`config.mk`:
```
export PLATFORM = asap7
export DESIGN_NAME = semaforo
export DESIGN_NICKNAME = d
export VERILOG_FILES = /design/src/rtl/semaforo_pkg.sv /design/src/rtl/semaforo_timer.sv /design/src/rtl/semaforo.sv
export SDC_FILE = /design/constraint.sdc
export NUM_CORES = 1
export LEC_CHECK = 0
export ABC_AREA = 1
export BUFFER_PORTS_ARGS = -buffer_cell BUFx2_ASAP7_75t_R
export CAP_MARGIN = 20
export CELL_PAD_IN_SITES_DETAIL_PLACEMENT = 1
export CELL_PAD_IN_SITES_GLOBAL_PLACEMENT = 2
export CORE_AREA = 1 1 6.7 6.9
export CORNER = BC
export CTS_BUF_LIST = BUFx8_ASAP7_75t_R
export CTS_CLUSTER_SIZE = 8
export DETAILED_ROUTE_END_ITERATION = 16
export DIE_AREA = 0 0 7.7 7.9
export PLACE_DENSITY_LB_ADDON = 0.05
export RECOVER_POWER = 50
export SLEW_MARGIN = 20
export SYNTH_ARGS = -nofsm -noshare
export SYNTH_HDL_FRONTEND = slang
export SYNTH_SLANG_ARGS = --single-unit
```
`constraint.sdc`:
```
# times in ps, capacitances in fF
create_clock -name clk -period 380 [get_ports clk]
set_clock_uncertainty 20 [all_clocks]
set_input_delay 76 -clock clk [delete_from_list [all_inputs] [get_ports clk]]
set_output_delay 76 -clock clk [all_outputs]
set_load 2 [all_outputs]
```
`src/rtl/semaforo_pkg.sv`:
```
// Shared types and constants for the semaforo two-way traffic-light controller.
package semaforo_pkg;

   typedef enum logic [1:0] {AG, AY, BG, BY} state_t;

   localparam logic [2:0] LUZ_VERDE    = 3'b001;
   localparam logic [2:0] LUZ_AMARELO  = 3'b010;
   localparam logic [2:0] LUZ_VERMELHO = 3'b100;

   localparam int CNT_W = 8;

   // A programmed duration of 0 cycles is treated as 1 cycle.
   function automatic logic [CNT_W-1:0] eff_time(input int unsigned t);
      return (t == 0) ? CNT_W'(1) : CNT_W'(t);
   endfunction

endpackage

```
`src/rtl/semaforo_timer.sv`:
```
// Saturating dwell counter shared by all light phases; done flags the last cycle
// of the selected target duration.
module semaforo_timer
   import semaforo_pkg::*;
(
   input  logic             clk,
   input  logic             rst,
   input  logic             clear,
   input  logic [CNT_W-1:0] target,
   output logic [CNT_W-1:0] cnt,
   output logic             done
);

   logic [CNT_W-1:0] cnt_q, cnt_d;
   logic [CNT_W-1:0] target_eff;

   always_comb begin
      // NOTE: default first so every path assigns cnt_d and no latch is inferred.
      cnt_d = cnt_q;
      if (clear)
         cnt_d = '0;
      else if (cnt_q != '1)
         cnt_d = cnt_q + CNT_W'(1);
   end

   // NOTE: sequential state uses non-blocking assignments only.
   always_ff @(posedge clk or negedge rst) begin
      if (!rst)
         cnt_q <= '0;
      else
         cnt_q <= cnt_d;
   end

   always_comb begin
      target_eff = (target == '0) ? CNT_W'(1) : target;
      done       = (cnt_q == target_eff - CNT_W'(1));
   end

   assign cnt = cnt_q;

endmodule

```
`src/rtl/semaforo.sv`:
```
// Two-way traffic-light Moore FSM: road A rests green, button bt grants road B one
// timed cycle. Define SEMAFORO_BT_MEMORY_EN to remember presses made outside AG.
module semaforo
   import semaforo_pkg::*;
#(
   parameter int unsigned T_VERDE    = 1,
   parameter int unsigned T_AMARELO  = 3,
   parameter int unsigned T_VERMELHO = 2
) (
   input  logic       clk,
   input  logic       rst,
   input  logic       bt,
   output logic [2:0] A,
   output logic [2:0] B
);

   localparam logic [CNT_W-1:0] TV = eff_time(T_VERDE);
   localparam logic [CNT_W-1:0] TY = eff_time(T_AMARELO);
   localparam logic [CNT_W-1:0] TR = eff_time(T_VERMELHO);

   state_t           state_q, state_d;
   logic             req_q, req_d;
   logic [CNT_W-1:0] cnt;
   logic [CNT_W-1:0] target;
   logic             done;
   logic             clear;
   logic             verde_ok;

   semaforo_timer u_timer (
      .clk    (clk),
      .rst    (rst),
      .clear  (clear),
      .target (target),
      .cnt    (cnt),
      .done   (done)
   );

   always_ff @(posedge clk or negedge rst) begin
      if (!rst) begin
         state_q <= AG;
         req_q   <= 1'b0;
      end else begin
         state_q <= state_d;
         req_q   <= req_d;
      end
   end

   always_comb begin
      target = TV;
      case (state_q)
         AY, BY:  target = TY;
         BG:      target = TR;
         default: target = TV;
      endcase
   end

   assign verde_ok = (cnt >= TV - CNT_W'(1));

   always_comb begin
      state_d = state_q;
      req_d   = req_q;
      case (state_q)
         AG: begin
            if (verde_ok && (bt || req_q))
               state_d = AY;
            else if (bt)
               req_d = 1'b1;
         end
         AY:      if (done) state_d = BG;
         BG:      if (done) state_d = BY;
         BY:      if (done) state_d = AG;
         default: state_d = AG;
      endcase
`ifdef SEMAFORO_BT_MEMORY_EN
      if (state_q != AG && bt)
         req_d = 1'b1;
`endif
      // A request is consumed by the move into yellow.
      if (state_q == AG && state_d == AY)
         req_d = 1'b0;
   end

   assign clear = (state_d != state_q);

   always_comb begin
      A = LUZ_VERDE;
      B = LUZ_VERMELHO;
      case (state_q)
         AY: begin A = LUZ_AMARELO;  B = LUZ_VERMELHO; end
         BG: begin A = LUZ_VERMELHO; B = LUZ_VERDE;    end
         BY: begin A = LUZ_VERMELHO; B = LUZ_AMARELO;  end
         default: begin A = LUZ_VERDE; B = LUZ_VERMELHO; end
      endcase
   end

endmodule

```
# Word-level counts from Yosys, hierarchy flattened
# Cells that the tools add are included.
[classes]
addsub = 2
n_eq_ne = 8
mux = 15
n_reduce_logical = 10
[ops]
columns = ["operator", "n"]
rows = [
  ["2-to-1 mux 8 bit", 2],
  ["one-hot mux 3 bit (2 select lines)", 2],
  ["2-to-1 mux 2 bit", 5],
  ["adder 8 x 1 -> 8 bit, second input constant", 1],
  ["== test 8 bit", 1],
  ["zero test 8 bit", 1],
  ["inequality test 8 bit, second input constant", 1],
  ["one-hot mux 2 bit (4 select lines)", 1],
  ["subtractor 8 x 1 -> 8 bit, second input constant", 1],
  ["nonzero test 2 bit", 3],
  ["== test 2 x 1 -> 1 bit, second input constant", 2],
  ["== test 2 bit, second input constant", 2],
  ["2-to-1 mux 1 bit", 4],
  ["one-hot mux 2 bit (2 select lines)", 1],
  ["OR reduction 2 bit", 2],
  ["AND reduction 3 bit", 1],
  ["zero test 2 bit", 1],
  ["inequality test 2 x 1 -> 1 bit, second input constant", 1],
  ["inequality test 2 bit", 1],
  ["logical AND 1 bit", 1],
  ["logical OR 1 bit", 1],
]
[word_totals]
ff_bits = 11
output_inout_bits = 6
word_cells = 38

# Longest topological paths before layout
# Gate-level depths: netlist of the first run.
[logic_depth]
word_depth = 13
mapped_depth = 7
depth_no_buf = 7

# Modules after synthesis
# From an unflattened synthesis of the first run, not the netlist that was laid out.
[hier_totals]
hier_cells = 123
hier_area_um2 = 15.630
[modules_own_cells]
columns = ["mod", "n_inst", "cells_per_inst", "area_per_inst_um2", "seq_area_each_um2"]
rows = [
  ["semaforo_timer", 1, 97, 12.553, 3.033],
  ["semaforo", 1, 26, 3.076, 1.137],
]

# Worst setup path before layout of the first run
# Ideal clock, no wire load.
[synth_path]
kind = "reg-to-output"
startpoint = "reg state_q[1]"
endpoint = "out A[2]"
t_arrival_ps = 101.1
slack_ps = 182.9
path_stages_with_launch = 3
path_buffers = 1
cell_sequence = "DFFASRHQNx1 -> INVx1 -> BUFx2"
[synth_via]
elab_chain_len = 3
[synth_rtl]
columns = ["item", "line_no", "rtl"]
rows = [
  ["start: declaration", "semaforo.sv:21", "state_t state_q, state_d;"],
  ["start signal: assignment", "semaforo.sv:43", "state_q <= state_d;"],
  ["== test 2 bit", "semaforo.sv:88", "case (state_q)"],
  ["OR reduction 2 bit (no line)", "n/a", ""],
  ["one-hot mux 3 bit (2 select lines) (*)", "semaforo.sv:88", ""],
  ["end: declaration", "semaforo.sv:13", "output logic [2:0] A,"],
]
# Mark *: on every way between the ends. The rest lies on a longest branch, timed or not.

# Worst setup path in the final report of the first run
[layout_path]
startpoint = "reg state_q[1]"
endpoint = "out A[1]"
# Same word-level chain as after synthesis.

==> flow_summary.yaml, run 1 <==
cells_and_area:
  drive_gt1_share_pct: 25.8
  final_util_pct: 39.9
  syn2layout_area_growth_pct: 23.6
  diodes: 0
  finalInstanceArea_um2: 12.8
  final_cells: 131
  multi_input_area_um2: 5.35
  nNetsFinal: 93
  fill_cells: 204
  final-seq-area_um2: 4.17
logic_synthesis:
  synth_comb_area_leader: "simple AND/OR/NAND/NOR gates"
  synth_ff_type: "DFFASRHQNx1"
  synth-compound-area-share_pct: 17.9
  ys_ff_latch: 11
  ys.warnings.count: 1
  synthSimpleGateAreaFrac_pct: 22.8
  synth_area_per_cell_um2: 0.146
  async_flop_share_pct: 100
  synth_area_um2: 10.4
  synth_adder_area_share_pct: 0
  synth_cell_type_count: 20
  seq_area_frac_synth_pct: 40.2
  syn-instance-count: 71
  synth_xor_xnor_area_share_pct: 11.0
routing:
  wl_um: 190
  wl_m2_um: 88
  viasPerCell: 4.89
  post_drt_wl_per_cell_um: 1.45
  drtPass1Iterations: 2
  first_iter_violations: 20
  drt_drc_violations_left: 0
  ant_nets: 0
  wl_m4_um: 8
  wl_m3_um: 84
  num_vias: 640
worst_setup_path:
  path_max_fanout: 5
  cp.arrival_ps: 148
  crit_path_start_kind: "flip-flop"
  end_kind: "primary output"
  crit_path_cell_trace: "INVx1 -> NOR2x1 -> BUFx2"
  cpMaxStageDelayCell: "DFFASRHQNx1"
  worstSetupPathType: "flip-flop to primary output"
  required_ps: 284
  slowest_delay_ps: 57
grt:
  gr-total-overflow: 0
  grt_max_degree: 12
  grt_pass1_vias: 642
  grt_usage_pct: 4.35
  grt_pass1_wl_um: 315
die:
  core-area_um2: 32.1
  die_area_um2: 60.8
  num_io_pins: 9
  die_y_um: 7.90
  core.rowCount: 21
  die_w_um: 7.70
  start_util_pct: 32.2
clock_tree:
  numCtsBuffers: 3
  cts_resized: 0
  cts.sinks: 11
  htree_levels: 1
  max-clock-path-buffers: 2
  clk_latency_ps: 33
  root_buffer: "BUFx8"
  postCtsSetupRepairBufs: 0
  clkSlewWorstSetupHoldPaths_ps: 9
  tritoncts: "built"
  cts_hold_buffers: 0
sta:
  slew_headroom_pct: 74.1
  whs_ps: 21.1
  fmax_mhz: 4090
  setup_slack_ps: 136
  hold_viol: 0
  final_max_slew_viol_count: 0
  fin_setup_tns_ps: 0
  rsz0062_at_grt: "false"
  setup_viol: 0
  max_slew.worst_pin.slew_ps: 83.0
  fin_crit_ps: 244
  finalCritPeriodShare_pct: 64.3
placement:
  hpwl_um: 139
  placed_cells: 127
  placed_cell_area_um2: 12.2
  dp_slack_ps: 170
  numPortBuffers: 8
  gp_congestion: 0.485
power_and_ir_drop:
  ir_drop_mv: 2.94
  power_density_nw_per_um2: 7080
  leakage_nw: 7.88
  p_total_mw: 0.0907
worst_hold_path:
  min_path_type: "flip-flop to flip-flop"
outcome:
  status: "completed"
job:
  drv_cap: 0
==> cells in the final DEF (no fill, tap or decap), types with 2 or more instances in the layout <==
cell type    count
BUFx8            3
OAI21x1          3
DFFASRHQNx1     11
NAND2x1          6
AND2x2           2
OR4x1            3
AOI21x1          2
AOI22x1          8
XOR2x2           3
NOR2x1          11
TIEHIx1         11
INVx1            9
XNOR2x2          3
BUFx2            8
==> worst max-delay path, delay by kind of cell (launching register included) <==
| family | cells | cell delay (ps) |
|---|---|---|
| DFF | 1 | 57 |
| buffers and inverters | 2 | 45 |
| and+or+nand+nor | 1 | 13 |
==> synth_stat cells, types with 2 or more instances <==
| cell type | count | area [um2] |
|---|---|---|
| NOR2x1 | 11 | 0.962 |
| AOI21x1 | 2 | 0.233 |
| NAND2x1 | 6 | 0.525 |
| OAI21x1 | 3 | 0.350 |
| BUFx2 | 3 | 0.219 |
| INVx1 | 8 | 0.350 |
| XOR2x2 | 3 | 0.481 |
| AND2x2 | 2 | 0.175 |
| DFFASRHQNx1 | 11 | 4.17 |
| AOI22x1 | 8 | 1.17 |
| XNOR2x2 | 3 | 0.481 |
| OR4x1 | 3 | 0.306 |
==> cell type report <==
class	instances	share of cell area (%)
clock buffers	3	4.10
well taps	42	9.56
multi-input cells	46	41.8
repair buffers	8	4.55
clock inverters	1	0.341
inverters	9	3.41
flip-flops and latches	11	32.5
tie cells	11	3.75
==> cell families (layout without fill, tap and decap cells) <==
kind of cell | after synthesis | after routing
xor gates and xnor gates | 7 | 7
buffers and inverters | 13 | 21
and+or+nand+nor | 25 | 25
AOI/OAI and AO/OA | 14 | 14
other | 1 | 11
DFF | 11 | 11
==> flip-flops by register name, indices dropped and copies added, names as in the netlist <==
name and count:
u_timer.cnt 8, req_q 1, state_q 2
==> path summary, 6_finish.rpt <==
check                                           start                         end  slack, ps  cells past startpoint
max in group asynchronous                         rst  u_timer.cnt[5]$_DFFE_PN0P_        305                      1
min in group asynchronous                         rst  u_timer.cnt[0]$_DFFE_PN0P_         25                      1
min                                 req_q$_DFFE_PN0P_           req_q$_DFFE_PN0P_         21                      1
max                              state_q[1]$_DFF_PN0_                        A[1]        136                      3
max reg2reg                u_timer.cnt[0]$_DFFE_PN0P_  u_timer.cnt[0]$_DFFE_PN0P_        184                      4
min reg2reg                         req_q$_DFFE_PN0P_           req_q$_DFFE_PN0P_         21                      1
==> where the power goes <==
part           switching, mW  leakage, nW  internal [mW]
combinational        0.00205         6.04       0.000374
sequential                 0         1.37         0.0350
clock                 0.0171        0.473         0.0362
==> metal layers <==
layer  vias to the layer above  global-route usage (%)  share of wire (%)
M7                           -                       0                  0
M3                          18                    7.51                 44
M2                         363                    10.4                 46
M5                           0                    2.09                4.2
M1                         250                       -                  -
M4                           9                    1.50                4.2
M6                           0                       0                  0
Power figures use the tool's default switching activity.
==> run 2: changes to the inputs <==
Settings changed: ABC_AREA 1 to 0, CORE_AREA 1 1 6.7 6.9 to 1 1 6.3 6.5, DIE_AREA 0 0 7.7 7.9 to 0 0 7.3 7.5.
Clock period 380 ps to 215 ps, I/O delays scaled along.
==> run 2 against run 1 <==
Final cell count is the same. Critical path depth grew 1. Critical path type unchanged. Sequential power grew to 3.9 times the previous value. Power grew to 5.1 times the previous value. Die area shrank 10%. Highest routed layer unchanged.
==> flow_summary.yaml, run 2 <==
outcome:
  status: "completed"
clock_tree:
  max-clock-path-buffers: 2
  tritoncts: "built"
  numCtsBuffers: 3
  cts_resized: 0
  htree_levels: 1
  cts.sinks: 11
  root_buffer: "BUFx8"
  clkSlewWorstSetupHoldPaths_ps: 8
  clk_latency_ps: 32
sta:
  max_slew.worst_pin.slew_ps: 44.1
  rsz0062_at_grt: "false"
  fin_setup_tns_ps: 0
  hold_viol: 0
  finalCritPeriodShare_pct: 94.4
  fin_crit_ps: 203
  fmax_mhz: 4920
  final_max_slew_viol_count: 0
  whs_ps: 3.36
  setup_viol: 0
  slew_headroom_pct: 86.2
cells_and_area:
  final-seq-area_um2: 4.17
  syn2layout_area_growth_pct: 36.2
  multi_input_area_um2: 4.29
  nNetsFinal: 95
  final_cell_mix: "DFFASRHQNx1 (11), TIEHIx1 (11), BUFx2 (10), BUFx3 (8), INVx1 (6)"
  drive_gt1_share_pct: 40.7
  diodes: 0
  fill_cells: 201
  largest_register_ffs: 8
worst_setup_path:
  crit_path_start_kind: "flip-flop"
  end_kind: "primary output"
  cp.arrival_ps: 140
  worstRegToRegCells: 4
  r2r_setup_slack_ps: 19
  required_ps: 152
  path_max_fanout: 5
  worstSetupPathType: "flip-flop to primary output"
logic_synthesis:
  synth.most_common_cell: "DFFASRHQNx1"
  synth_area_per_cell_um2: 0.145
  ys_ff_latch: 11
  synth_cell_type_count: 20
  synth_largest_area_cell: "DFFASRHQNx1"
  yosys.area.top_type_share_pct: 45.5
  synth_common_cells: "DFFASRHQNx1 (11), AND2x2 (5), INVx1 (5), NOR2x1 (5)"
  synth_area_um2: 9.16
  async_flop_share_pct: 100
  ys.warnings.count: 1
  seq_area_frac_synth_pct: 45.5
  syn-instance-count: 63
  synth_ff_type: "DFFASRHQNx1"
  synthTopCellsByArea: "DFFASRHQNx1 (46%), AND2x2 (4.8%), NOR2x1 (4.8%)"
worst_hold_path:
  min_path_type: "primary input to async pin"
power_and_ir_drop:
  ir_drop_mv: 12.3
  leakage_nw: 6.39
  power_density_nw_per_um2: 36800
  p_total_mw: 0.459
routing:
  ant_nets: 0
  viasPerCell: 4.94
  wl_um: 177
  drtPass1Iterations: 2
  drt_drc_violations_left: 0
  post_drt_wl_per_cell_um: 1.35
  first_iter_violations: 3
  num_vias: 647
grt:
  grt_pass1_wl_um: 303
  gr-total-overflow: 0
  grt_max_degree: 12
  grt_pass1_vias: 685
  grt_usage_pct: 4.61
die:
  core-area_um2: 28.3
  die_w_um: 7.30
  num_io_pins: 9
  die_y_um: 7.50
  core.rowCount: 20
  die_area_um2: 54.8
  start_util_pct: 32.4
placement:
  gp_congestion: 0.465
  hpwl_um: 141
  numPortBuffers: 8
job:
  drv_cap: 0
-- run 2: worst paths after layout --
kind / start / to
max: state_q[0]$_DFF_PN0_ / A[1]
min: rst / u_timer.cnt[0]$_DFFE_PN0P_
max reg2reg: u_timer.cnt[2]$_DFFE_PN0P_ / u_timer.cnt[5]$_DFFE_PN0P_
min reg2reg: req_q$_DFFE_PN0P_ / req_q$_DFFE_PN0P_
max in group asynchronous: rst / u_timer.cnt[4]$_DFFE_PN0P_
min in group clk: req_q$_DFFE_PN0P_ / req_q$_DFFE_PN0P_
-- run 2: what timing repair did --
item                       CTS  global route
hold endpoints to repair    11             0
hold buffers                 1             0
setup buffers                0             1
setup endpoints to repair    0             3
-- run 2: per-stage QoR --
stage                     setup WS [ps]  std cells  instance area (um2)  util (%)
after CTS                          4.10        130                 12.3      43.6
after global placement             6.02        125                 11.7      41.3
after global routing               7.19        131                 12.5      44.1
final                              11.9        131                 12.5      44.1
after floorplan                    8.42         73                 9.59         -
after detailed placement           5.37        125                 11.7      41.3
-- run 2: layer usage --
metal / track usage (%) / up-vias / routed length (um)
M7: 0 / - / 0
M5: 2.05 / 0 / 4
M6: 0 / 0 / 0
M3: 8.76 / 19 / 87
M1: - / 260 / -
M2: 9.49 / 363 / 69
M4: 2.45 / 5 / 15
-- run 2: where the power goes --
group          internal [mW]  leakage [nW]  total (mW)  switching (mW)
Sequential             0.106          1.23       0.137          0.0313
Combinational          0.127          4.69       0.231           0.104
Clock                 0.0640         0.473      0.0914          0.0274
Total                  0.297          6.39       0.459           0.163
-- run 2: area by class of cell --
type / instances / area share, %
Clock buffer: 3 / 4.21
Clock inverter: 1 / 0.351
Inverter: 5 / 1.75
Multi-Input combinational cell: 41 / 34.4
Sequential cell: 11 / 33.5
Tap cell: 40 / 9.36
Tie cell: 11 / 3.86
Timing Repair Buffer: 19 / 12.6
-- run 2: logic make-up (layout without fill, tap and decap cells) --
group	after synthesis	after routing	synth area share (%)
AND/OR/NAND/NOR	30	30	32.2
flip-flops	11	11	45.5
AO/OA/AOI/OAI	10	10	12.9
buffers and inverters	10	28	7.17
other	1	11	0.478
XOR/XNOR	1	1	1.75
-- run 2: worst max-delay path, stage by stage, from the launching register on --
cell         delay [ps]
DFFASRHQNx1          48
BUFx3                22
INVx1                 9
AND2x2               15
BUFx2                14
==> run 3: changes to the inputs <==
Settings changed: CORE_AREA 1 1 6.3 6.5 to 1 1 7.4 7.6, DIE_AREA 0 0 7.3 7.5 to 0 0 8.4 8.6, SYNTH_HIERARCHICAL from default to 1, SYNTH_MINIMUM_KEEP_SIZE from default to 0.
==> run 3 against run 2 <==
The flow now finishes with violations (negative setup slack). Die area grew 32%. Power grew 29%. Sequential power grew 5%. Routed wire length rose by 50%. Count of clock-buffer cells in the layout unchanged. Largest power group unchanged. Critical path depth increased by 8. Hold slack got worse by 0.63 ps. Core utilization is 5.3 points higher.
==> flow_summary.yaml, run 3 <==
outcome:
  status: "finished, violations left"
  violations: "negative setup slack"
routing:
  num_vias: 1041
  drtPass1Iterations: 2
  viasPerCell: 4.71
  wl_um: 265
  drt_drc_violations_left: 0
  ant_nets: 0
  first_iter_violations: 13
  post_drt_wl_per_cell_um: 1.20
worst_setup_path:
  end_kind: "flip-flop"
  worstSetupPathType: "flip-flop to flip-flop"
  crit_path_cell_trace: "NAND2x2 -> OR3x1 -> OA211x2 -> XNOR2x1 -> AND4x1 -> AND3x2 -> OA21x2 -> OR2x2 -> NOR3x2 -> OR3x2 -> XNOR2x1 -> NOR2x2"
  crit_end: "u_timer/cnt[2]$_DFFE_PN0P_"
  cpMaxStageDelayCell: "DFFASRHQNx1"
  required_ps: 214
  crit_path_start_kind: "flip-flop"
  r2r_setup_slack_ps: -89
  reg2reg_from: "state_q[1]$_DFF_PN0_"
  r2r-end: "u_timer/cnt[2]$_DFFE_PN0P_"
  slowest_delay_ps: 53
  crit_path_start: "state_q[1]$_DFF_PN0_"
  cpMostUsedCell: "XNOR2x1"
  cp.arrival_ps: 303
  path_max_fanout: 4
  worstRegToRegCells: 12
cells_and_area:
  final_util_pct: 49.4
  final_common_cell: "BUFx3"
  final_cell_mix: "BUFx3 (29), TIELOx1 (21), INVx1 (12), DFFASRHQNx1 (11), TIEHIx1 (11)"
  nNetsFinal: 177
  final-seq-area_um2: 4.17
  syn2layout_area_growth_pct: 53.8
  diodes: 0
  multi_input_area_um2: 7.99
  largest_register_ffs: 8
  drive_gt1_share_pct: 46.8
  fill_cells: 321
logic_synthesis:
  syn-instance-count: 100
  synth_area_per_cell_um2: 0.133
  synth_area_um2: 13.3
  ys.warnings.count: 33
sta:
  max_slew.worst_pin.slew_ps: 38.4
  finalCritPeriodShare_pct: 142
  rsz0062_at_grt: "true"
  fin_crit_ps: 304
  setup_slack_ps: -89.3
  final_max_slew_viol_count: 0
  hold_viol: 0
  setup_viol: 11
  fmax_mhz: 3290
  slew_headroom_pct: 88.0
  whs_ps: 2.74
die:
  die_y_um: 8.60
  die_w_um: 8.40
  start_util_pct: 32.1
  core-area_um2: 41.3
  core.rowCount: 24
  die_area_um2: 72.2
  num_io_pins: 9
grt:
  grt_usage_pct: 4.75
  grt_use_m4_pct: 0.947
  grt_max_degree: 12
  use_m3_pct: 10.2
  grt_use_m2_pct: 10.2
  grt_pass1_vias: 1010
  grt.busiest_layer: "M3"
  grt_pass1_wl_um: 436
  gr-total-overflow: 0
power_and_ir_drop:
  leakage_nw: 13.9
  p_total_mw: 0.594
  ir_drop_mv: 4.21
  power_density_nw_per_um2: 29100
clock_tree:
  htree_levels: 1
  root_buffer: "BUFx8"
  clkSlewWorstSetupHoldPaths_ps: 9
  tritoncts: "built"
  clk_latency_ps: 32
  numCtsBuffers: 3
  cts.sinks: 11
  max-clock-path-buffers: 2
worst_hold_path:
  min_path_type: "primary input to async pin"
placement:
  numPortBuffers: 8
  gp_congestion: 0.481
  hpwl_um: 215
  dp_slack_ps: -92.5
job:
  drv_cap: 0
run 3: cell types whose count changed in the layout (fill, tap and decap cells not counted), moves of 4 or more:
cell	change
XNOR2x2	+4
INVx1	+6
TIELOx1	+21
OR3x1	+5
BUFx3	+21
AO21x1	+8
XNOR2x1	+4
BUFx6f	+6
run 3: how the worst min path moves through the flow:
stage,end,slack (ps)
3_5_place_dp,req_q$_DFFE_PN0P_,27
4_1_cts,req_q$_DFFE_PN0P_,4
3_3_place_gp,req_q$_DFFE_PN0P_,27
6_report,req_q$_DFFE_PN0P_,3
2_1_floorplan,req_q$_DFFE_PN0P_,6
5_1_grt,req_q$_DFFE_PN0P_,3
run 3: final cells by class:
| type | count | share of cell area, % |
|---|---|---|
| multi-input cells | 68 | 39.2 |
| flip-flops and latches | 11 | 20.5 |
| repair buffers | 43 | 20.0 |
| well taps | 48 | 6.87 |
| tie cells | 32 | 6.87 |
| inverters | 15 | 3.86 |
| clock buffers | 3 | 2.58 |
| clock inverters | 1 | 0.215 |
run 3: metrics by stage:
| step | instances | cell area (um2) | TNS, ps |
|---|---|---|---|
| detailed placement | 204 | 18.1 | -616 |
| finish | 221 | 20.4 | -691 |
| floorplan | 129 | 14.5 | -747 |
| CTS | 213 | 19.3 | -576 |
| global route | 221 | 20.4 | -770 |
| global placement | 204 | 18.1 | -583 |
run 3: where the power goes:
part	leakage [nW]	internal [mW]	switching, mW	total [mW]
registers	1.26	0.118	0.0252	0.144
clock network	0.473	0.0640	0.0274	0.0914
logic	12.1	0.211	0.147	0.359
total	13.9	0.393	0.200	0.594
run 3: critical path, delay by kind of cell, from the launching register on:
kind	cells	cell delay [ps]
compound gates	2	39
xor+xnor	2	34
flops	1	53
simple gates	8	142
run 3: repair_timing:
action / in CTS / in global routing
hold endpoints to repair: 11 / 0
pin swaps: 8 / 14
endpoints found under the setup margin: 10 / 12
setup buffers: 4 / 9
hold buffers: 1 / 0
gates resized for setup: 6 / 16
run 3: metal layers:
| metal | vias to the layer above | routed length [um] | share of wire [%] |
|---|---|---|---|
| M7 | - | 0 | 0 |
| M6 | 0 | 0 | 0 |
| M5 | 0 | 8 | 3.0 |
| M4 | 9 | 9 | 3.4 |
| M3 | 25 | 150 | 57 |
| M2 | 567 | 97 | 37 |
| M1 | 440 | - | - |
